The PDK used here is ASAP7 with modified .lib files: the timing, capacitance and power values were changed, while the .lef, .gds and wire RC files are unchanged. All results below are for the modified .lib, and differ from what the original PDK gives.

**config.mk**
```make
export PLATFORM = asap7
export DESIGN_NAME = mdl_mskreg_mc
export DESIGN_NICKNAME = d
export VERILOG_FILES = /design/src/rtl/mskreg_pkg.sv /design/src/rtl/mdl_mskreg_ch.sv /design/src/rtl/mdl_mskreg_mc.sv
export SDC_FILE = /design/constraint.sdc
export NUM_CORES = 1
export LEC_CHECK = 0
export ABC_CLOCK_PERIOD_IN_PS = 220
export BUFFER_PORTS_ARGS = -buffer_cell BUFx2_ASAP7_75t_R
export CAP_MARGIN = 20
export CELL_PAD_IN_SITES_DETAIL_PLACEMENT = 0
export CELL_PAD_IN_SITES_GLOBAL_PLACEMENT = 1
export CORE_MARGIN = 1
export CORE_UTILIZATION = 43
export CORNER = TC
export DETAILED_ROUTE_END_ITERATION = 16
export GPL_ROUTABILITY_DRIVEN = 0
export GPL_TIMING_DRIVEN = 1
export PLACE_DENSITY_LB_ADDON = 0.05
export SYNTH_ARGS = -nofsm -noshare
export SYNTH_HDL_FRONTEND = slang
export SYNTH_SLANG_ARGS = --single-unit
export TC_NLDM_LIB_FILES = /design/modified/asap7sc7p5t_AO_RVT_TT_nldm_211120.lib /design/modified/asap7sc7p5t_INVBUF_RVT_TT_nldm_220122.lib /design/modified/asap7sc7p5t_OA_RVT_TT_nldm_211120.lib /design/modified/asap7sc7p5t_SIMPLE_RVT_TT_nldm_211120.lib /design/modified/asap7sc7p5t_SEQ_RVT_TT_nldm_220123.lib
```
**constraint.sdc**
```tcl
# times in ps, capacitances in fF
create_clock -name i_MCLK -period 220 [get_ports i_MCLK]
set_clock_uncertainty 20 [all_clocks]
set_input_delay 0 -clock i_MCLK [delete_from_list [all_inputs] [get_ports i_MCLK]]
set_output_delay 0 -clock i_MCLK [all_outputs]
set_load 1 [all_outputs]
```
**src/rtl/mskreg_pkg.sv**
```systemverilog
// Shared types for the multi-channel mask register.
//   state_e   : per-channel lifecycle (IDLE, ARMED, SHIFTING, EXHAUSTED)
//   sr_ctrl_e : action applied to a channel shift register on a clock edge
//   cnt_w()   : width of a counter that must hold the value DW
package mskreg_pkg;

  typedef enum logic [1:0] {
    ST_IDLE      = 2'd0,
    ST_ARMED     = 2'd1,
    ST_SHIFTING  = 2'd2,
    ST_EXHAUSTED = 2'd3
  } state_e;

  typedef enum logic [1:0] {
    SR_HOLD  = 2'b00,
    SR_SHIFT = 2'b01,
    SR_LOAD  = 2'b10
  } sr_ctrl_e;

  function automatic int cnt_w(input int dw);
    return $clog2(dw + 1);
  endfunction

endpackage

```
**src/rtl/mdl_mskreg_ch.sv**
```systemverilog
// One mask-register channel: DW-bit shift register, shift counter and
// lifecycle FSM.
// Ports:
//   clk, rst_n : master clock, synchronous active-low reset
//   ctrl       : HOLD / SHIFT / LOAD for this edge (already gated by slot+enable)
//   fill       : bit inserted at the MSB on a shift
//   latch      : shared holding latch (value before any same-edge write)
//   lsb        : serial mask bit (SR[0])
//   exh        : channel has shifted DW bits since its last load
//   busy       : channel is ARMED or SHIFTING
//   wrap       : (MSKREG_AUTORELOAD_EN only) one-cycle pulse on circular reload
// Optional feature macro: MSKREG_AUTORELOAD_EN
module mdl_mskreg_ch
  import mskreg_pkg::*;
#(
  parameter int DW = 16
) (
  input  logic          clk,
  input  logic          rst_n,
  input  sr_ctrl_e      ctrl,
  input  logic          fill,
  input  logic [DW-1:0] latch,
  output logic          lsb,
  output logic          exh,
  output logic          busy
`ifdef MSKREG_AUTORELOAD_EN
  ,
  output logic          wrap
`endif
);

  localparam int CW = cnt_w(DW);
  localparam logic [CW-1:0] CNT_MAX = CW'(DW);

  logic [DW-1:0] sr;
  logic [CW-1:0] cnt;
  logic [CW-1:0] cnt_inc;
  state_e        state;

  // Counter saturates at DW so EXHAUSTED can be held indefinitely.
  always_comb begin
    cnt_inc = (cnt == CNT_MAX) ? CNT_MAX : cnt + CW'(1);
  end

  always_ff @(posedge clk) begin
    if (!rst_n) begin
      sr    <= '0;
      cnt   <= '0;
      state <= ST_IDLE;
`ifdef MSKREG_AUTORELOAD_EN
      wrap  <= 1'b0;
`endif
    end else begin
`ifdef MSKREG_AUTORELOAD_EN
      wrap <= 1'b0;
`endif
      case (ctrl)
        SR_LOAD: begin
          sr    <= latch;
          cnt   <= '0;
          state <= ST_ARMED;
        end
        SR_SHIFT: begin
`ifdef MSKREG_AUTORELOAD_EN
          // Circular mask: the shift that would complete DW bits reloads instead.
          if (cnt_inc == CNT_MAX) begin
            sr    <= latch;
            cnt   <= '0;
            wrap  <= 1'b1;
            state <= (state == ST_IDLE) ? ST_IDLE : ST_SHIFTING;
          end else begin
            sr    <= {fill, sr[DW-1:1]};
            cnt   <= cnt_inc;
            state <= (state == ST_IDLE) ? ST_IDLE : ST_SHIFTING;
          end
`else
          sr  <= {fill, sr[DW-1:1]};
          cnt <= cnt_inc;
          case (state)
            ST_IDLE:     state <= ST_IDLE;
            ST_ARMED,
            ST_SHIFTING: state <= (cnt_inc == CNT_MAX) ? ST_EXHAUSTED : ST_SHIFTING;
            default:     state <= ST_EXHAUSTED;
          endcase
`endif
        end
        default: ;
      endcase
    end
  end

  assign lsb  = sr[0];
  assign exh  = (state == ST_EXHAUSTED);
  assign busy = (state == ST_ARMED) || (state == ST_SHIFTING);

endmodule

```
**src/rtl/mdl_mskreg_mc.sv**
```systemverilog
// Multi-channel bubble-memory mask register. A shared DW-bit holding latch
// (written from the CPU bus) feeds NCH load/shift channels, each serviced on
// its own rotation-timing slot (ROT bit c*STEP).
// Ports:
//   i_MCLK, i_RST_n   : master clock, synchronous active-low reset
//   i_CLK4M_PCEN_n    : latch write enable (active-low)
//   i_CLK2M_PCEN_n    : shift-register enable (active-low)
//   i_ROT_n           : one-cold rotation timing vector
//   i_4BEN_n          : low enables the upper half of the channels
//   i_MSKREG_LD       : latch write strobe
//   i_MSKREG_SR_LD    : load request (high) / shift (low)
//   i_BOOTEN_n        : low = boot mode (always shift, fill with 1)
//   i_DIN             : mask data
//   o_MSKREG_SR_LSB   : serial mask bit per channel
//   o_EXH             : per-channel exhaustion
//   o_WRAP            : per-channel reload pulse (MSKREG_AUTORELOAD_EN only)
//   o_BUSY            : any channel ARMED or SHIFTING
// Optional feature macro: MSKREG_AUTORELOAD_EN
module mdl_mskreg_mc
  import mskreg_pkg::*;
#(
  parameter int DW   = 16,
  parameter int NCH  = 4,
  parameter int ROTW = 20
) (
  input  logic            i_MCLK,
  input  logic            i_RST_n,
  input  logic            i_CLK4M_PCEN_n,
  input  logic            i_CLK2M_PCEN_n,
  input  logic [ROTW-1:0] i_ROT_n,
  input  logic            i_4BEN_n,
  input  logic            i_MSKREG_LD,
  input  logic            i_MSKREG_SR_LD,
  input  logic            i_BOOTEN_n,
  input  logic [DW-1:0]   i_DIN,
  output logic [NCH-1:0]  o_MSKREG_SR_LSB,
  output logic [NCH-1:0]  o_EXH,
`ifdef MSKREG_AUTORELOAD_EN
  output logic [NCH-1:0]  o_WRAP,
`endif
  output logic            o_BUSY
);

  localparam int STEP = ROTW / NCH;

  logic [DW-1:0]  latch;
  logic [NCH-1:0] slot;
  logic [NCH-1:0] busy;
  logic           ld;
  logic           unused_rot;

  // Only every STEP-th rotation bit selects a channel.
  assign unused_rot = ^i_ROT_n;

  // Boot mode turns every load request into a shift.
  assign ld = i_MSKREG_SR_LD & i_BOOTEN_n;

  // Channels read the latch before this edge's write lands.
  always_ff @(posedge i_MCLK) begin
    if (!i_RST_n) begin
      latch <= '0;
    end else if (!i_CLK4M_PCEN_n && i_MSKREG_LD) begin
      latch <= i_DIN;
    end
  end

  for (genvar c = 0; c < NCH; c++) begin : g_ch
    sr_ctrl_e ctrl;

    assign slot[c] = ~i_ROT_n[c*STEP] & ((c < NCH/2) | ~i_4BEN_n);
    assign ctrl    = (!i_CLK2M_PCEN_n && slot[c]) ? (ld ? SR_LOAD : SR_SHIFT) : SR_HOLD;

    mdl_mskreg_ch #(.DW(DW)) u_ch (
      .clk   (i_MCLK),
      .rst_n (i_RST_n),
      .ctrl  (ctrl),
      .fill  (~i_BOOTEN_n),
      .latch (latch),
      .lsb   (o_MSKREG_SR_LSB[c]),
      .exh   (o_EXH[c]),
      .busy  (busy[c])
`ifdef MSKREG_AUTORELOAD_EN
      ,
      .wrap  (o_WRAP[c])
`endif
    );
  end

  assign o_BUSY = |busy;

endmodule
```
**asap7_excerpts/config.mk**
```make
# Some lines of asap7/config.mk
# A value set with ?= is a default, which the design's own settings replace.
export DONT_USE_CELLS          = *x1p*_ASAP7* *xp*_ASAP7*
export DONT_USE_CELLS          += SDF* ICG*
export MIN_ROUTING_LAYER       ?= M2
export MIN_CLK_ROUTING_LAYER   ?= M4
export MAX_ROUTING_LAYER       ?= M7
```
**asap7_excerpts/tech.lef**
```lef
# Some lines of asap7/lef/asap7_tech_1x_201209.lef
LAYER M1
  TYPE ROUTING ;
  DIRECTION VERTICAL ;
  PITCH 0.036 ;
  WIDTH 0.018 ;
END M1
LAYER M2
  TYPE ROUTING ;
  DIRECTION HORIZONTAL ;
  WIDTH 0.018 ;
  PITCH 0.045 0.036 ;
END M2
LAYER M3
  TYPE ROUTING ;
  DIRECTION VERTICAL ;
  PITCH 0.036 ;
  WIDTH 0.018 ;
END M3
LAYER M4
  TYPE ROUTING ;
  DIRECTION HORIZONTAL ;
  PITCH 0.048 ;
  WIDTH 0.024 ;
END M4
LAYER M5
  TYPE ROUTING ;
  DIRECTION VERTICAL ;
  PITCH 0.048 ;
  WIDTH 0.024 ;
END M5
LAYER M6
  TYPE ROUTING ;
  DIRECTION HORIZONTAL ;
  PITCH 0.064 ;
  WIDTH 0.032 ;
END M6
LAYER M7
  TYPE ROUTING ;
  DIRECTION VERTICAL ;
  PITCH 0.064 ;
  WIDTH 0.032 ;
  TYPE ROUTING ;
  DIRECTION VERTICAL ;
END M7
# Some lines of asap7/lef/asap7sc7p5t_28_R_1x_220121a.lef
SITE asap7sc7p5t
  CLASS CORE ;
  SIZE 0.054 BY 0.270 ;
END asap7sc7p5t
```
**asap7_excerpts/setRC.tcl**
```tcl
# Some lines of asap7/setRC.tcl
# Resistance in kohm and capacitance in fF, per um of wire. Final timing uses extracted values instead.
set_layer_rc -layer M2 -resistance 4.62311E-02 -capacitance 1.84542E-01
set_layer_rc -layer M3 -resistance 3.63251E-02 -capacitance 1.53955E-01
set_layer_rc -layer M4 -resistance 2.03083E-02 -capacitance 1.89434E-01
set_layer_rc -layer M5 -resistance 1.93005E-02 -capacitance 1.71593E-01
set_layer_rc -layer M6 -resistance 1.18619E-02 -capacitance 1.76146E-01
set_layer_rc -layer M7 -resistance 1.25311E-02 -capacitance 1.47030E-01
set_wire_rc -signal -resistance 3.23151E-02 -capacitance 1.73323E-01
set_wire_rc -clock -resistance 5.13971E-02 -capacitance 1.44549E-01
```
**asap7_excerpts/modified/cells.lib**
```liberty
/* Modified .lib (not the original ASAP7 values) */
/* An excerpt, not the whole library; the values are the modified ones that the flow read. Cells:
   for some kinds of gate, the type with the most instances after synthesis (run 1). It also covers
   part of the worst setup path after synthesis (run 1). Delay tables are given for some arcs of
   that path, cut to the rows and columns near its slews and loads. Where several tables fit an
   arc's edges, the slowest sets its delay; tables that set no delay on this path are left out.
   Further tables are examples, with their first few index points only. All files have the units and
   conditions of the first. Everything else is left out. */
/* /design/modified/asap7sc7p5t_AO_RVT_TT_nldm_211120.lib (modified) */
library (asap7sc7p5t_AO_RVT_TT_nldm_211120) {
  delay_model : table_lookup;
  capacitive_load_unit (1,ff);
  leakage_power_unit : "1pW";
  time_unit : "1ps";
  voltage_unit : "1V";
  nom_voltage : 0.7;
  lu_table_template (delay_template_7x7_x1) {
    variable_1 : input_net_transition;
    variable_2 : total_output_net_capacitance;
  }
  cell (AOI21x1_ASAP7_75t_R) {
    area : 0.11664;
    leakage_power () {
      value : 130.768;
    }
    pin (Y) {
      direction : output;
      function : "(!A1 * !B) + (!A2 * !B)";
      timing () {
        related_pin : "A1";
        timing_sense : negative_unate;
        timing_type : combinational;
        cell_rise (delay_template_7x7_x1) {
          index_1 ("5, 10");
          index_2 ("0.36, 0.72");
          values ( \
            "5.26335, 6.24767", \
            "6.06675, 7.04173" \
          );
        }
      }
    }
    pin (A1) {
      direction : input;
      capacitance : 1.24602;
    }
    pin (A2) {
      direction : input;
      capacitance : 1.07888;
    }
    pin (B) {
      direction : input;
      capacitance : 1.27049;
    }
  }
}
/* /design/modified/asap7sc7p5t_INVBUF_RVT_TT_nldm_220122.lib (modified) */
library (asap7sc7p5t_INVBUF_RVT_TT_nldm_211120) {
  lu_table_template (delay_template_7x7_x1) {
    variable_1 : input_net_transition;
    variable_2 : total_output_net_capacitance;
  }
  power_lut_template (power_template_7x7_x1) {
    variable_1 : input_transition_time;
    variable_2 : total_output_net_capacitance;
  }
  cell (BUFx2_ASAP7_75t_R) {
    area : 0.0729;
    leakage_power () {
      value : 156.89;
    }
    pin (Y) {
      direction : output;
      function : "A";
      timing () {
        related_pin : "A";
        timing_sense : positive_unate;
        timing_type : combinational;
        cell_rise (delay_template_7x7_x1) {
          index_1 ("5, 10");
          index_2 ("1.44, 2.88, 5.76");
          values ( \
            "16.6249, 19.8799, 25.7453", \
            "18.3701, 21.5566, 27.5295" \
          );
        }
      }
      internal_power () {
        related_pin : "A";
        rise_power (power_template_7x7_x1) {
          index_1 ("5, 10");
          index_2 ("1.44, 2.88");
          values ( \
            "0.10949, 0.114726", \
            "0.107193, 0.111994" \
          );
        }
      }
    }
    pin (A) {
      direction : input;
      capacitance : 0.544965;
    }
  }
  cell (INVx1_ASAP7_75t_R) {
    area : 0.04374;
    leakage_power () {
      value : 43.9966;
    }
    pin (Y) {
      direction : output;
      function : "!A";
      timing () {
        related_pin : "A";
        timing_sense : negative_unate;
        timing_type : combinational;
        cell_rise (delay_template_7x7_x1) {
          index_1 ("5, 10, 20");
          index_2 ("0.72, 1.44");
          values ( \
            "4.55872, 6.49523", \
            "5.74158, 7.66649", \
            "7.65151, 10.0773" \
          );
        }
      }
    }
    pin (A) {
      direction : input;
      capacitance : 0.644725;
    }
  }
}
/* /design/modified/asap7sc7p5t_OA_RVT_TT_nldm_211120.lib (modified) */
library (asap7sc7p5t_OA_RVT_TT_nldm_211120) {
  lu_table_template (delay_template_7x7_x1) {
    variable_1 : input_net_transition;
    variable_2 : total_output_net_capacitance;
  }
  power_lut_template (power_template_7x7_x1) {
    variable_1 : input_transition_time;
    variable_2 : total_output_net_capacitance;
  }
  cell (OA211x2_ASAP7_75t_R) {
    area : 0.11664;
    leakage_power () {
      value : 226.578;
    }
    pin (Y) {
      direction : output;
      function : "(A1 * B * C) + (A2 * B * C)";
      timing () {
        related_pin : "A1";
        timing_sense : positive_unate;
        timing_type : combinational;
        cell_rise (delay_template_7x7_x1) {
          index_1 ("5, 10");
          index_2 ("1.44, 2.88, 5.76");
          values ( \
            "24.2258, 28.0812, 34.5182", \
            "25.5233, 29.3835, 35.8129" \
          );
        }
      }
      timing () {
        related_pin : "B";
        timing_sense : positive_unate;
        timing_type : combinational;
        when : "(A1 * !A2 * C)";
        cell_rise (delay_template_7x7_x1) {
          index_1 ("5, 10, 20");
          index_2 ("1.44, 2.88");
          values ( \
            "25.0001, 28.8561", \
            "26.1884, 30.0405", \
            "28.4128, 32.263" \
          );
        }
      }
      internal_power () {
        related_pin : "C";
        when : "(!A1 * A2 * B)";
        rise_power (power_template_7x7_x1) {
          index_1 ("5, 10, 20");
          index_2 ("1.44, 2.88");
          values ( \
            "0.127716, 0.131911", \
            "0.126378, 0.130668", \
            "0.125425, 0.129386" \
          );
        }
      }
    }
    pin (A1) {
      direction : input;
      capacitance : 0.434402;
    }
    pin (A2) {
      direction : input;
      capacitance : 0.460048;
    }
    pin (B) {
      direction : input;
      capacitance : 0.350493;
    }
    pin (C) {
      direction : input;
      capacitance : 0.359964;
    }
  }
}
/* /design/modified/asap7sc7p5t_SIMPLE_RVT_TT_nldm_211120.lib (modified) */
library (asap7sc7p5t_SIMPLE_RVT_TT_nldm_211120) {
  lu_table_template (delay_template_7x7_x1) {
    variable_1 : input_net_transition;
    variable_2 : total_output_net_capacitance;
  }
  cell (AND3x1_ASAP7_75t_R) {
    area : 0.08748;
    leakage_power () {
      value : 89.6764;
    }
    pin (Y) {
      direction : output;
      function : "(A * B * C)";
      timing () {
        related_pin : "A";
        timing_sense : positive_unate;
        timing_type : combinational;
        cell_rise (delay_template_7x7_x1) {
          index_1 ("5, 10");
          index_2 ("0.72, 1.44, 2.88");
          values ( \
            "16.8655, 19.7779, 24.7587", \
            "17.8632, 20.8121, 25.7357" \
          );
        }
      }
    }
    pin (A) {
      direction : input;
      capacitance : 0.501292;
    }
    pin (B) {
      direction : input;
      capacitance : 0.470063;
    }
    pin (C) {
      direction : input;
      capacitance : 0.469446;
    }
  }
  cell (NAND2x1_ASAP7_75t_R) {
    area : 0.08748;
    leakage_power () {
      value : 87.5861;
    }
    pin (Y) {
      direction : output;
      function : "(!A) + (!B)";
      timing () {
        related_pin : "A";
        timing_sense : negative_unate;
        timing_type : combinational;
        cell_rise (delay_template_7x7_x1) {
          index_1 ("5, 10");
          index_2 ("0.72, 1.44, 2.88");
          values ( \
            "7.26397, 9.33891, 13.386", \
            "8.46475, 10.6078, 14.6413" \
          );
        }
      }
    }
    pin (A) {
      direction : input;
      capacitance : 1.12881;
    }
    pin (B) {
      direction : input;
      capacitance : 1.12898;
    }
  }
  cell (NOR2x1_ASAP7_75t_R) {
    area : 0.08748;
    leakage_power () {
      value : 64.009;
    }
    pin (Y) {
      direction : output;
      function : "(!A * !B)";
      timing () {
        related_pin : "A";
        timing_sense : negative_unate;
        timing_type : combinational;
        cell_rise (delay_template_7x7_x1) {
          index_1 ("5, 10");
          index_2 ("0.72, 1.44, 2.88");
          values ( \
            "10.3507, 13.4797, 19.6439", \
            "12.0276, 15.1813, 21.3775" \
          );
        }
      }
    }
    pin (A) {
      direction : input;
      capacitance : 1.0314;
    }
    pin (B) {
      direction : input;
      capacitance : 1.0477;
    }
  }
  cell (OR3x1_ASAP7_75t_R) {
    area : 0.08748;
    leakage_power () {
      value : 110.641;
    }
    pin (Y) {
      direction : output;
      function : "(A) + (B) + (C)";
    }
    pin (A) {
      direction : input;
      capacitance : 0.66249;
    }
    pin (B) {
      direction : input;
      capacitance : 0.619429;
    }
    pin (C) {
      direction : input;
      capacitance : 0.61975;
    }
  }
  cell (OR4x1_ASAP7_75t_R) {
    area : 0.10206;
    pin (Y) {
      direction : output;
      function : "(A) + (B) + (C) + (D)";
      timing () {
        related_pin : "A";
        timing_sense : positive_unate;
        timing_type : combinational;
        cell_fall (delay_template_7x7_x1) {
          index_1 ("40, 80");
          index_2 ("0.72, 1.44");
          values ( \
            "37.7647, 41.531", \
            "45.8888, 49.7592" \
          );
        }
      }
    }
    pin (A) {
      direction : input;
      capacitance : 0.667716;
    }
    pin (B) {
      direction : input;
      capacitance : 0.618078;
    }
    pin (C) {
      direction : input;
      capacitance : 0.61351;
    }
    pin (D) {
      direction : input;
      capacitance : 0.6353;
    }
  }
  cell (XOR2x2_ASAP7_75t_R) {
    area : 0.16038;
    leakage_power () {
      value : 244.081;
    }
    pin (Y) {
      direction : output;
      function : "(A * !B) + (!A * B)";
      timing () {
        related_pin : "B";
        timing_sense : negative_unate;
        timing_type : combinational;
        when : "A";
        cell_rise (delay_template_7x7_x1) {
          index_1 ("5, 10, 20");
          index_2 ("1.44, 2.88");
          values ( \
            "33.5105, 37.4145", \
            "35.3031, 39.2075", \
            "38.8716, 42.7754" \
          );
        }
      }
    }
    pin (A) {
      direction : input;
      capacitance : 0.930045;
    }
    pin (B) {
      direction : input;
      capacitance : 0.981751;
    }
  }
}
/* /design/modified/asap7sc7p5t_SEQ_RVT_TT_nldm_220123.lib (modified) */
library (asap7sc7p5t_SEQ_RVT_TT_nldm_220123) {
  lu_table_template (delay_template_7x7) {
    variable_1 : input_net_transition;
    variable_2 : total_output_net_capacitance;
  }
  power_lut_template (passive_power_template_7x1) {
    variable_1 : input_transition_time;
  }
  cell (DFFHQNx1_ASAP7_75t_R) {
    area : 0.2916;
    leakage_power () {
      value : 282.577;
    }
    pin (QN) {
      direction : output;
      function : "IQN";
      timing () {
        related_pin : "CLK";
        timing_sense : non_unate;
        timing_type : rising_edge;
        cell_fall (delay_template_7x7) {
          index_1 ("5, 10");
          index_2 ("2.88, 5.76");
          values ( \
            "68.3761, 82.7906", \
            "70.3924, 84.8074" \
          );
        }
      }
    }
    pin (CLK) {
      direction : input;
      capacitance : 0.465241;
      internal_power () {
        when : "(!D * !QN)";
        fall_power (passive_power_template_7x1) {
          index_1 ("5, 10");
          values ( \
            "0.344302, 0.342243" \
          );
        }
      }
    }
    pin (D) {
      direction : input;
      capacitance : 0.547646;
    }
    ff (IQN,IQNN) {
      clocked_on : "CLK";
      next_state : "!D";
    }
  }
}
```
The following results are with the modified .lib, not the original.
---- Use of the excerpt's cells after synthesis (run 1) ----
cells by type
  library cell      count  total area (µm²)
  BUFx2             142    10.352
  DFFHQNx1          108    31.493
  OA211x2           92     10.731
  NAND2x1           88     7.698
  AOI21x1           58     6.765
  INVx1             24     1.050
  AND3x1            20     1.750
  NOR2x1            15     1.312
  OR3x1             10     0.875
  OR4x1             8      0.816
  XOR2x2            6      0.962
  other types (15)  90     9.390
  total             661    83.193

---- Cell delays on the worst setup path before layout (run 1) ----
OpenSTA, ideal clock, no wires.
start of the path
  path type ............................... register to register
  launch clock arrival .................... 0.0 ps
arc by arc
  library cell  timing arc  edge in and out  input transition (ps)  load capacitance (fF)  arc delay (ps)  output arrival (ps)
  DFFHQNx1      CLK->QN     rise->fall       0.0                    4.62                   75.1            75.1
  OR4x1         A->Y        fall->fall       53.3                   0.97                   41.8            116.9
  XOR2x2        B->Y        fall->rise       15.4                   0.82                   35.5            152.4
  OA211x2       B->Y        rise->rise       10.9                   0.43                   23.7            176.1
  OA211x2       A1->Y       rise->rise       9.8                    0.54                   23.1            199.2
  BUFx2         A->Y        rise->rise       9.8                    0.55                   16.3            215.5
at the end point
  arrival ................................. 215.5 ps
  required time ........................... 183.4 ps
  path slack .............................. -32.2 ps

The following results are with the modified .lib, not the original.
==> results.sh, run 1 <==
export IMPL_status="finished, violations left"
export IMPL_violations="setup timing"
export IMPL_clk_pin_slew_ps=32
export IMPL_switchingPower_mw=0.341
export IMPL_yosys_area_top_type="DFFHQNx1"
export IMPL_start_kind="flop"
export IMPL_antennaDiodeCount=0
export IMPL_instances_no_fill=849
export IMPL_h_tree_depth=3
export IMPL_drt_antenna_violating_nets=0
export IMPL_grt_util_all_layers_pct=7.80
export IMPL_synth_top_area_share_pct=37.9
export IMPL_clockPowerShare_pct=32.8
export IMPL_combPwrFrac_pct=21.2
export IMPL_drt_total_wl_um=1560
export IMPL_initial_core_util_pct=43.5
export IMPL_holdPathEnd="g_ch[2].u_ch.sr[0]"
export IMPL_hold_path_depth=5
export IMPL_ff2ff_setup_slack_ps=-2
export IMPL_setup_ws_ps=-27.1
export IMPL_syn_area_sq_um=83.2
export IMPL_rr_worst_depth=4
export IMPL_peakVddDrop_mv=3.00
export IMPL_regToRegStartpoint="g_ch[0].u_ch.cnt[0]"
export IMPL_area_growth_pct=13.5
export IMPL_fillers=989
export IMPL_critical_path_class="reg -> out"
export IMPL_power_internal_mw=0.514
export IMPL_vias_per_cell=6.68
export IMPL_synth_seq_cells=108
export IMPL_cts_buffers_inserted=9
export IMPL_die_h_um=15.9
export IMPL_relSlewSlack_pct=72.7
export IMPL_power_density_nw_per_um2=9060
export IMPL_core_area_sq_um=191
export IMPL_crit_arrival_ps=227
export IMPL_insertion_delay_ps=67
export IMPL_dr_total_vias=5670
export IMPL_postLayoutCoreUtil_pct=49.4
export IMPL_switching_share_pct=39.9
export IMPL_final_common_cell="BUFx2"
export IMPL_required_ps=200
export IMPL_drv_cap=0
export IMPL_die_x_um=15.9
export IMPL_layout_min_cycle_time_ps=247
export IMPL_yosysSeqAreaShare_pct=37.9
export IMPL_path_max_fanout=2
export IMPL_power_leakage_nw=104
export IMPL_r2r_end="g_ch[0].u_ch.state[0]"
export IMPL_dpl_hpwl_um=975
export IMPL_slew_viol_final=0
export IMPL_final_nets=786
export IMPL_drtPass1Iterations=4
export IMPL_grt_pass1_vias=5439
export IMPL_synthTopCellsByArea="DFFHQNx1 (38%), OA211x2 (13%), BUFx2 (12%)"
export IMPL_worstHoldStart="i_ROT_n[10]"
export IMPL_syn_nets=705
export IMPL_pwr_share_seq_pct=46.0
export IMPL_drt_iter0_markers=83
export IMPL_avgSynthCellArea_sq_um=0.126
export IMPL_wire_per_inst_um=1.84
export IMPL_cts_sinks=108
export IMPL_worstMarginPinSlew_ps=87.2
export IMPL_final_cell_mix="BUFx2 (162), DFFHQNx1 (108), OA211x2 (92), NAND2x1 (88), AOI21x1 (58)"
export IMPL_min_path_type="in -> reg"
export IMPL_syn_inst=661
export IMPL_grt_pass1_wl_um=2530
export IMPL_layout_drive_gt1_share_pct=49.9
export IMPL_grt_max_degree=40
export IMPL_max_clock_freq_mhz=4050
export IMPL_ctsRootBufferMaster="BUFx4"
export IMPL_drc=0
export IMPL_synth_distinct_cells=26
export IMPL_cts_tree="built"
export IMPL_dieArea_sq_um=253
export IMPL_grt_overflow=0
export IMPL_yosys_warnings=1
export IMPL_numPortBuffers=36
export IMPL_dp_cells=689
export IMPL_rows=51
export IMPL_end_kind="primary output"
export IMPL_timing_final_crit_share_pct=112
export IMPL_io_pins=53
export IMPL_setup_viol=2
export IMPL_clockBufferDepth=2
export IMPL_rsz0062_at_grt="true"
export IMPL_finalHoldViolCount=0
[per-layer routing]
metal  vias up  global-route usage, %  wire [um]
M1        2339                      -          -
M2        3122                   18.3        675
M3         175                   15.5        771
M4          34                   1.95         82
M5           0                   2.25         32
M6           0                      0          0
M7           -                      0          0
[final cells by class]
class                   count  area [sq um]  share of cell area, %
inverters                  24          1.05                   1.11
repair buffers            225          18.1                   19.2
clock buffers              10          1.09                   1.16
multi-input cells         374          39.1                   41.5
well taps                 102          2.97                   3.15
clock inverters             6         0.569                  0.602
flip-flops and latches    108          31.5                   33.4
[sequential cells by signal, summed over array words and instances (netlist names)]
register	count
latch	16
g_ch.u_ch.cnt	20
g_ch.u_ch.sr	64
g_ch.u_ch.state	8
[cell usage after synthesis (all sizes together)]
master    n
BUF     155
DFFHQN  108
OA211    92
NAND2    88
AOI21    58
INV      24
AND3     20
AO21     18
NOR2     15
OA21     14
AND2     13
AND4     11
OR3      10
OR4       8
OAI21     7
XOR2      6
AND5      3
AOI211    3
NOR3      2
OR2       2
XNOR2     2
AO22      1
OAI22     1
[worst max-delay path by stage]
stage,startpoint,end,slack (ps),depth (start not counted)
2_1_floorplan,g_ch[0].u_ch.cnt[0],g_ch[0].u_ch.state[0],-30,5
3_3_place_gp,g_ch[1].u_ch.cnt[0],g_ch[1].u_ch.state[0],-0.4,4
3_5_place_dp,g_ch[0].u_ch.cnt[0],g_ch[0].u_ch.state[0],-4,4
4_1_cts,g_ch[3].u_ch.state[1],o_BUSY,-31,3
5_1_grt,g_ch[2].u_ch.state[0],o_BUSY,-38,3
6_report,g_ch[0].u_ch.state[1],o_BUSY,-27,3
[through the flow]
stage / cell area [sq um] / total power, mW / hold WS (ps) / TNS (ps) / setup WS (ps)
final: 94.4 / 0.856 / 3.36 / -28.8 / -27.1
after global routing: 94.4 / 0.890 / 1.75 / -59.3 / -37.9
after CTS: 93.7 / 0.859 / 1.30 / -31.7 / -30.7
after detailed placement: 81.8 / 0.557 / 11.7 / -6.20 / -3.83
after global placement: 81.8 / 0.557 / 11.6 / -0.634 / -0.443
after floorplan: 83.2 / 0.551 / 12.3 / -101 / -29.6
[power by group through the flow]
stage / clock network [mW] / logic [mW] / registers (mW)
floorplan: 0 / 0.142 / 0.410
global placement: 0 / 0.148 / 0.409
detailed placement: 0 / 0.149 / 0.409
CTS: 0.285 / 0.180 / 0.394
global route: 0.301 / 0.194 / 0.396
finish: 0.281 / 0.181 / 0.394
[cells by family after synthesis]
kind of cell	Yosys count	synth area share, %
xor gates and xnor gates	8	1.54
buffers and inverters	179	15.3
AOI/OAI and AO/OA	194	26.6
and+or+nand+nor	172	18.7
DFF	108	37.9
[worst max-delay path: stages, from the launching register on]
cell and delay (ps):
DFFHQNx1 72, XOR2x2 35, OR4x1 36, BUFx3 19
[timing repair]
action / in CTS / in global routing
gates cloned: 0 / 0
pin swaps: 3 / 4
resized for setup: 4 / 4
setup buffers: 7 / 7
endpoints found under the hold margin: 108 / 0
endpoints found under the setup margin: 5 / 9
hold buffers: 131 / 0
No activity file was read; power rests on OpenSTA's default activity.
==> run 2, diff against run 1 <==
--- a/config.mk
+++ b/config.mk
@@ -5,18 +5,19 @@
 export SDC_FILE = /design/constraint.sdc
 export NUM_CORES = 1
 export LEC_CHECK = 0
-export ABC_CLOCK_PERIOD_IN_PS = 220
+export ABC_CLOCK_PERIOD_IN_PS = 320
 export BUFFER_PORTS_ARGS = -buffer_cell BUFx2_ASAP7_75t_R
 export CAP_MARGIN = 20
 export CELL_PAD_IN_SITES_DETAIL_PLACEMENT = 0
 export CELL_PAD_IN_SITES_GLOBAL_PLACEMENT = 1
 export CORE_MARGIN = 1
-export CORE_UTILIZATION = 43
+export CORE_UTILIZATION = 51
 export CORNER = TC
 export DETAILED_ROUTE_END_ITERATION = 16
 export GPL_ROUTABILITY_DRIVEN = 0
 export GPL_TIMING_DRIVEN = 1
 export PLACE_DENSITY_LB_ADDON = 0.05
+export SKIP_LAST_GASP = 1
 export SYNTH_ARGS = -nofsm -noshare
 export SYNTH_HDL_FRONTEND = slang
 export SYNTH_SLANG_ARGS = --single-unit
==> constraint.sdc (replaced) <==
# times in ps, capacitances in fF
create_clock -name i_MCLK -period 320 [get_ports i_MCLK]
set_clock_uncertainty 20 [all_clocks]
set_input_delay 0 -clock i_MCLK [delete_from_list [all_inputs] [get_ports i_MCLK]]
set_output_delay 0 -clock i_MCLK [all_outputs]
set_load 1 [all_outputs]
The following results are with the modified .lib, not the original.
==> results.sh, run 2 (same netlist as run 1, synthesis figures left out) <==
export IMPL_largest_reg_flops=64
export IMPL_clk_pin_slew_ps=30
export IMPL_io_pins=53
export IMPL_grt_pass1_vias=5028
export IMPL_timing_final_crit_share_pct=85.2
export IMPL_finalHoldViolCount=0
export IMPL_fin_area_sq_um=87.5
export IMPL_fin_hold_ws_ps=2.46
export IMPL_start_kind="flop"
export IMPL_power_leakage_nw=89.4
export IMPL_ff2ff_setup_slack_ps=65
export IMPL_wire_per_inst_um=1.91
export IMPL_top_regs="g_ch.u_ch.sr: 64 flops, g_ch.u_ch.cnt: 20 flops, latch: 16 flops"
export IMPL_grt_util_all_layers_pct=8.58
export IMPL_cts_tree="built"
export IMPL_critical_path_class="reg -> out"
export IMPL_initial_core_util_pct=51.4
export IMPL_cts_buffers_inserted=9
export IMPL_required_ps=300
export IMPL_drt_total_wl_um=1470
export IMPL_relSlewSlack_pct=45.2
export IMPL_clockBufferDepth=2
export IMPL_grt_overflow=0
export IMPL_max_clock_freq_mhz=3670
export IMPL_status="finished, final reports clean"
export IMPL_rr_worst_depth=5
export IMPL_dr_wl_m3_um=716
export IMPL_holdBufCountCts=110
export IMPL_h_tree_depth=3
export IMPL_crit_arrival_ps=253
export IMPL_wl_m4_um=98
export IMPL_peakVddDrop_mv=2.69
export IMPL_vias_per_cell=7.03
export IMPL_numPortBuffers=36
export IMPL_layout_min_cycle_time_ps=273
export IMPL_crit_end="o_BUSY"
export IMPL_path_max_fanout=5
export IMPL_drv_cap=0
export IMPL_min_path_type="in -> reg"
export IMPL_postLayoutCoreUtil_pct=54.1
export IMPL_drt_antenna_violating_nets=0
export IMPL_final_common_cell="BUFx2"
export IMPL_final_nets=716
export IMPL_dr_total_vias=5412
export IMPL_setup_viol=0
export IMPL_ctsRootBufferMaster="BUFx4"
export IMPL_die_h_um=14.8
export IMPL_area_growth_pct=5.19
export IMPL_dpl_instance_area_sq_um=77.8
export IMPL_rows=47
export IMPL_drtPass1Iterations=4
export IMPL_end_kind="primary output"
export IMPL_seq_area_sq_um=31.5
export IMPL_dpl_hpwl_um=838
export IMPL_antennaDiodeCount=0
export IMPL_fillers=816
export IMPL_worstSetupStartpoint="g_ch[3].u_ch.state[0]"
export IMPL_setup_ws_ps=47.5
export IMPL_worstMarginPinSlew_ps=176
export IMPL_top_register="g_ch.u_ch.sr"
export IMPL_final_cell_mix="BUFx2 (147), DFFHQNx1 (108), OA211x2 (92), NAND2x1 (88), AOI21x1 (58)"
export IMPL_slew_viol_final=0
export IMPL_instances_no_fill=770
export IMPL_tns_ps=0
export IMPL_insertion_delay_ps=66
export IMPL_drc=0
export IMPL_cts_resized=0
export IMPL_dp_cells=645
export IMPL_power_total_mw=0.573
export IMPL_cts_sinks=108
export IMPL_multiInputGateArea_sq_um=39.0
export IMPL_power_density_nw_per_um2=6550
export IMPL_hold_path_depth=6
export IMPL_r2r_end="g_ch[0].u_ch.cnt[4]"
export IMPL_grt_max_degree=40
export IMPL_layout_drive_gt1_share_pct=44.2
export IMPL_core_area_sq_um=162
export IMPL_cts_setup_buffers=0
export IMPL_drt_iter0_markers=151
export IMPL_rsz0062_at_grt="false"
export IMPL_regToRegStartpoint="g_ch[0].u_ch.cnt[0]"
export IMPL_dieArea_sq_um=218
export IMPL_grt_pass1_wl_um=2410
export IMPL_preCtsSetupSlack_ps=70.2
export IMPL_maxUsedRoutingLayer="M5"
export IMPL_die_x_um=14.8
export IMPL_drt_m2_wl_um=628
run 2: layer usage:
layer | GRT usage [%] | vias to the layer above
M7 | 0 | -
M6 | 0 | 0
M5 | 1.69 | 0
M4 | 3.12 | 23
M3 | 16.8 | 234
M2 | 20.2 | 2957
M1 | - | 2198
run 2: worst max-delay path, cell delays in order, from the launching register on:
cell and delay, ps:
DFFHQNx1 87, XOR2x2 47, OR4x1 32, BUFx2 20
run 2: layout make-up:
| class | instances | share of cell area (%) |
|---|---|---|
| multi-input cells | 374 | 44.5 |
| flip-flops and latches | 108 | 36.0 |
| repair buffers | 155 | 13.3 |
| well taps | 94 | 3.13 |
| clock buffers | 11 | 1.50 |
| inverters | 24 | 1.20 |
| clock inverters | 4 | 0.400 |
run 2: worst min-delay path by stage:
stage                     slack, ps            from                  end
final                             2  i_CLK2M_PCEN_n  g_ch[0].u_ch.cnt[3]
after CTS                       0.3  i_CLK2M_PCEN_n  g_ch[0].u_ch.cnt[3]
after global placement           11        i_DIN[2]             latch[2]
after detailed placement         12        i_DIN[8]             latch[8]
after global routing              1  i_CLK2M_PCEN_n  g_ch[0].u_ch.cnt[3]
after floorplan                  12        i_DIN[0]             latch[0]
run 2: report_power, final:
group	total, mW	switching [mW]	internal (mW)	leakage, nW
Clock	0.188	0.136	0.0526	2.25
Sequential	0.274	0.0202	0.253	29.7
Combinational	0.111	0.0655	0.0458	57.5
Total	0.573	0.221	0.352	89.4
==> run 3, diff against run 2 <==
--- a/config.mk
+++ b/config.mk
@@ -5,13 +5,13 @@
 export SDC_FILE = /design/constraint.sdc
 export NUM_CORES = 1
 export LEC_CHECK = 0
-export ABC_CLOCK_PERIOD_IN_PS = 320
+export ABC_CLOCK_PERIOD_IN_PS = 235
 export BUFFER_PORTS_ARGS = -buffer_cell BUFx2_ASAP7_75t_R
 export CAP_MARGIN = 20
 export CELL_PAD_IN_SITES_DETAIL_PLACEMENT = 0
 export CELL_PAD_IN_SITES_GLOBAL_PLACEMENT = 1
 export CORE_MARGIN = 1
-export CORE_UTILIZATION = 51
+export CORE_UTILIZATION = 43
 export CORNER = TC
 export DETAILED_ROUTE_END_ITERATION = 16
 export GPL_ROUTABILITY_DRIVEN = 0
==> constraint.sdc (replaced) <==
# times in ps, capacitances in fF
create_clock -name i_MCLK -period 235 [get_ports i_MCLK]
set_clock_uncertainty 20 [all_clocks]
set_input_delay 0 -clock i_MCLK [delete_from_list [all_inputs] [get_ports i_MCLK]]
set_output_delay 0 -clock i_MCLK [all_outputs]
set_load 1 [all_outputs]
The following results are with the modified .lib, not the original.
==> results.sh, run 3 (same netlist as run 1, synthesis figures left out) <==
export IMPL_wl_m4_um=63
export IMPL_wire_per_inst_um=1.80
export IMPL_die_h_um=15.9
export IMPL_final_common_cell="BUFx2"
export IMPL_insertion_delay_ps=65
export IMPL_crit_cells=3
export IMPL_finalHoldViolCount=0
export IMPL_largest_reg_flops=64
export IMPL_drv_cap=0
export IMPL_peakVddDrop_mv=2.60
export IMPL_timing_final_crit_share_pct=108
export IMPL_dr_wl_m3_um=723
export IMPL_dieArea_sq_um=253
export IMPL_top_regs="g_ch.u_ch.sr: 64 flops, g_ch.u_ch.cnt: 20 flops, latch: 16 flops"
export IMPL_setup_ws_ps=-19.1
export IMPL_grt_util_all_layers_pct=7.37
export IMPL_fin_hold_ws_ps=3.05
export IMPL_violations="setup timing"
export IMPL_drt_iter0_markers=119
export IMPL_die_x_um=15.9
export IMPL_grt_pass1_vias=5261
export IMPL_status="finished, violations left"
export IMPL_top_register="g_ch.u_ch.sr"
export IMPL_grt_max_degree=57
export IMPL_cts_buffers_inserted=9
export IMPL_end_kind="primary output"
export IMPL_final_nets=743
export IMPL_cpMaxStageDelayCell="DFFHQNx1"
export IMPL_drt_m2_wl_um=634
export IMPL_drtPass1Iterations=3
export IMPL_slew_viol_final=0
export IMPL_power_density_nw_per_um2=8590
export IMPL_drt_total_wl_um=1450
export IMPL_grt_overflow=0
export IMPL_required_ps=215
export IMPL_fillers=989
export IMPL_path_buf_inv=1
export IMPL_rsz0062_at_grt="true"
export IMPL_slowest_delay_ps=78
export IMPL_crit_family="flip-flops"
export IMPL_layout_drive_gt1_share_pct=46.5
export IMPL_rr_worst_depth=8
export IMPL_preCtsSetupSlack_ps=12.9
export IMPL_numPortBuffers=36
export IMPL_final_cell_mix="BUFx2 (144), DFFHQNx1 (108), OA211x2 (92), NAND2x1 (88), AOI21x1 (58)"
export IMPL_multiInputGateArea_sq_um=39.0
export IMPL_layout_min_cycle_time_ps=254
export IMPL_rows=51
export IMPL_relSlewSlack_pct=70.3
export IMPL_core_area_sq_um=191
export IMPL_critical_path_class="reg -> out"
export IMPL_area_growth_pct=8.89
export IMPL_path_cells="XOR2x2 -> OR4x1 -> BUFx2"
export IMPL_drc=0
export IMPL_clk_pin_slew_ps=29
export IMPL_dr_total_vias=5419
export IMPL_crit_arrival_ps=234
export IMPL_cts_sinks=108
export IMPL_initial_core_util_pct=43.5
export IMPL_antennaDiodeCount=0
export IMPL_drt_antenna_violating_nets=0
export IMPL_cts_tree="built"
export IMPL_seq_area_sq_um=31.5
export IMPL_clockBufferDepth=2
export IMPL_io_pins=53
export IMPL_dpl_hpwl_um=920
export IMPL_start_kind="flop"
export IMPL_grt_pass1_wl_um=2430
export IMPL_min_path_type="in -> reg"
export IMPL_vias_per_cell=6.73
export IMPL_max_clock_freq_mhz=3940
export IMPL_h_tree_depth=3
export IMPL_power_leakage_nw=96.9
export IMPL_hold_path_depth=6
export IMPL_worstMarginPinSlew_ps=95.0
export IMPL_ctsRootBufferMaster="BUFx4"
export IMPL_setup_viol=1
export IMPL_path_max_fanout=3
==> run 3: cell types whose count changed in the layout (fill, tap and decap cells not counted), sizes merged <==
cell / delta
INV: -1
BUF: +28
==> run 3: worst register-to-register path, stage by stage (launching register included) <==
cell and delay [ps]:
DFFHQNx1 68, BUFx3 29, INVx2 8, AND4x1 21
BUFx2 17, AO21x1 9, BUFx2 15, AND2x2 14
BUFx2 15
==> run 3: stage by stage <==
step | instances | cell area, sq um | power [mW] | util (%) | setup TNS, ps
2_1_floorplan | 661 | 83.2 | 0.516 | - | -38.4
4_1_cts | 803 | 90.4 | 0.786 | 47.3 | -24.3
5_1_grt | 805 | 90.6 | 0.815 | 47.4 | -29.7
6_report | 805 | 90.6 | 0.779 | 47.4 | -19.1
3_3_place_gp | 679 | 80.7 | 0.519 | 42.3 | 0
3_5_place_dp | 679 | 80.7 | 0.519 | 42.3 | 0
==> run 3: cell type report <==
| class | count | share of cell area, % |
|---|---|---|
| Sequential cell | 108 | 34.8 |
| Clock buffer | 12 | 1.59 |
| Timing Repair Buffer | 182 | 15.9 |
| Tap cell | 102 | 3.28 |
| Inverter | 24 | 1.17 |
| Clock inverter | 3 | 0.274 |
| Multi-Input combinational cell | 374 | 43.0 |
==> run 3: power by group <==
group / switching (mW) / internal (mW)
clock: 0.177 / 0.0755
sequential: 0.0236 / 0.345
combinational: 0.0922 / 0.0651
==> run 3: routing by layer <==
layer | vias up | share of wire (%) | global-route usage (%)
M1 | 2252 | - | -
M2 | 3009 | 44 | 17.0
M3 | 136 | 50 | 15.0
M4 | 22 | 4.3 | 1.79
M5 | 0 | 1.9 | 2.01
M6 | 0 | 0 | 0
M7 | - | 0 | 0
==> run 3: path summary, 6_finish.rpt <==
kind | end | from | slack [ps]
worst max-delay path | o_BUSY | g_ch[0].u_ch.state[1] | -19
worst min-delay path | latch[6] | i_DIN[6] | 3
worst min register to register | g_ch[2].u_ch.sr[0] | g_ch[2].u_ch.sr[0] | 55
worst max register to register | g_ch[2].u_ch.cnt[1] | g_ch[2].u_ch.cnt[0] | 10
==> run 3: repair_timing <==
item,CTS,global route
setup buffers,2,1
gates resized for setup,0,1
pin swaps,0,0
endpoints found under the setup margin,1,2
endpoints found under the hold margin,101,1
hold buffers,107,1
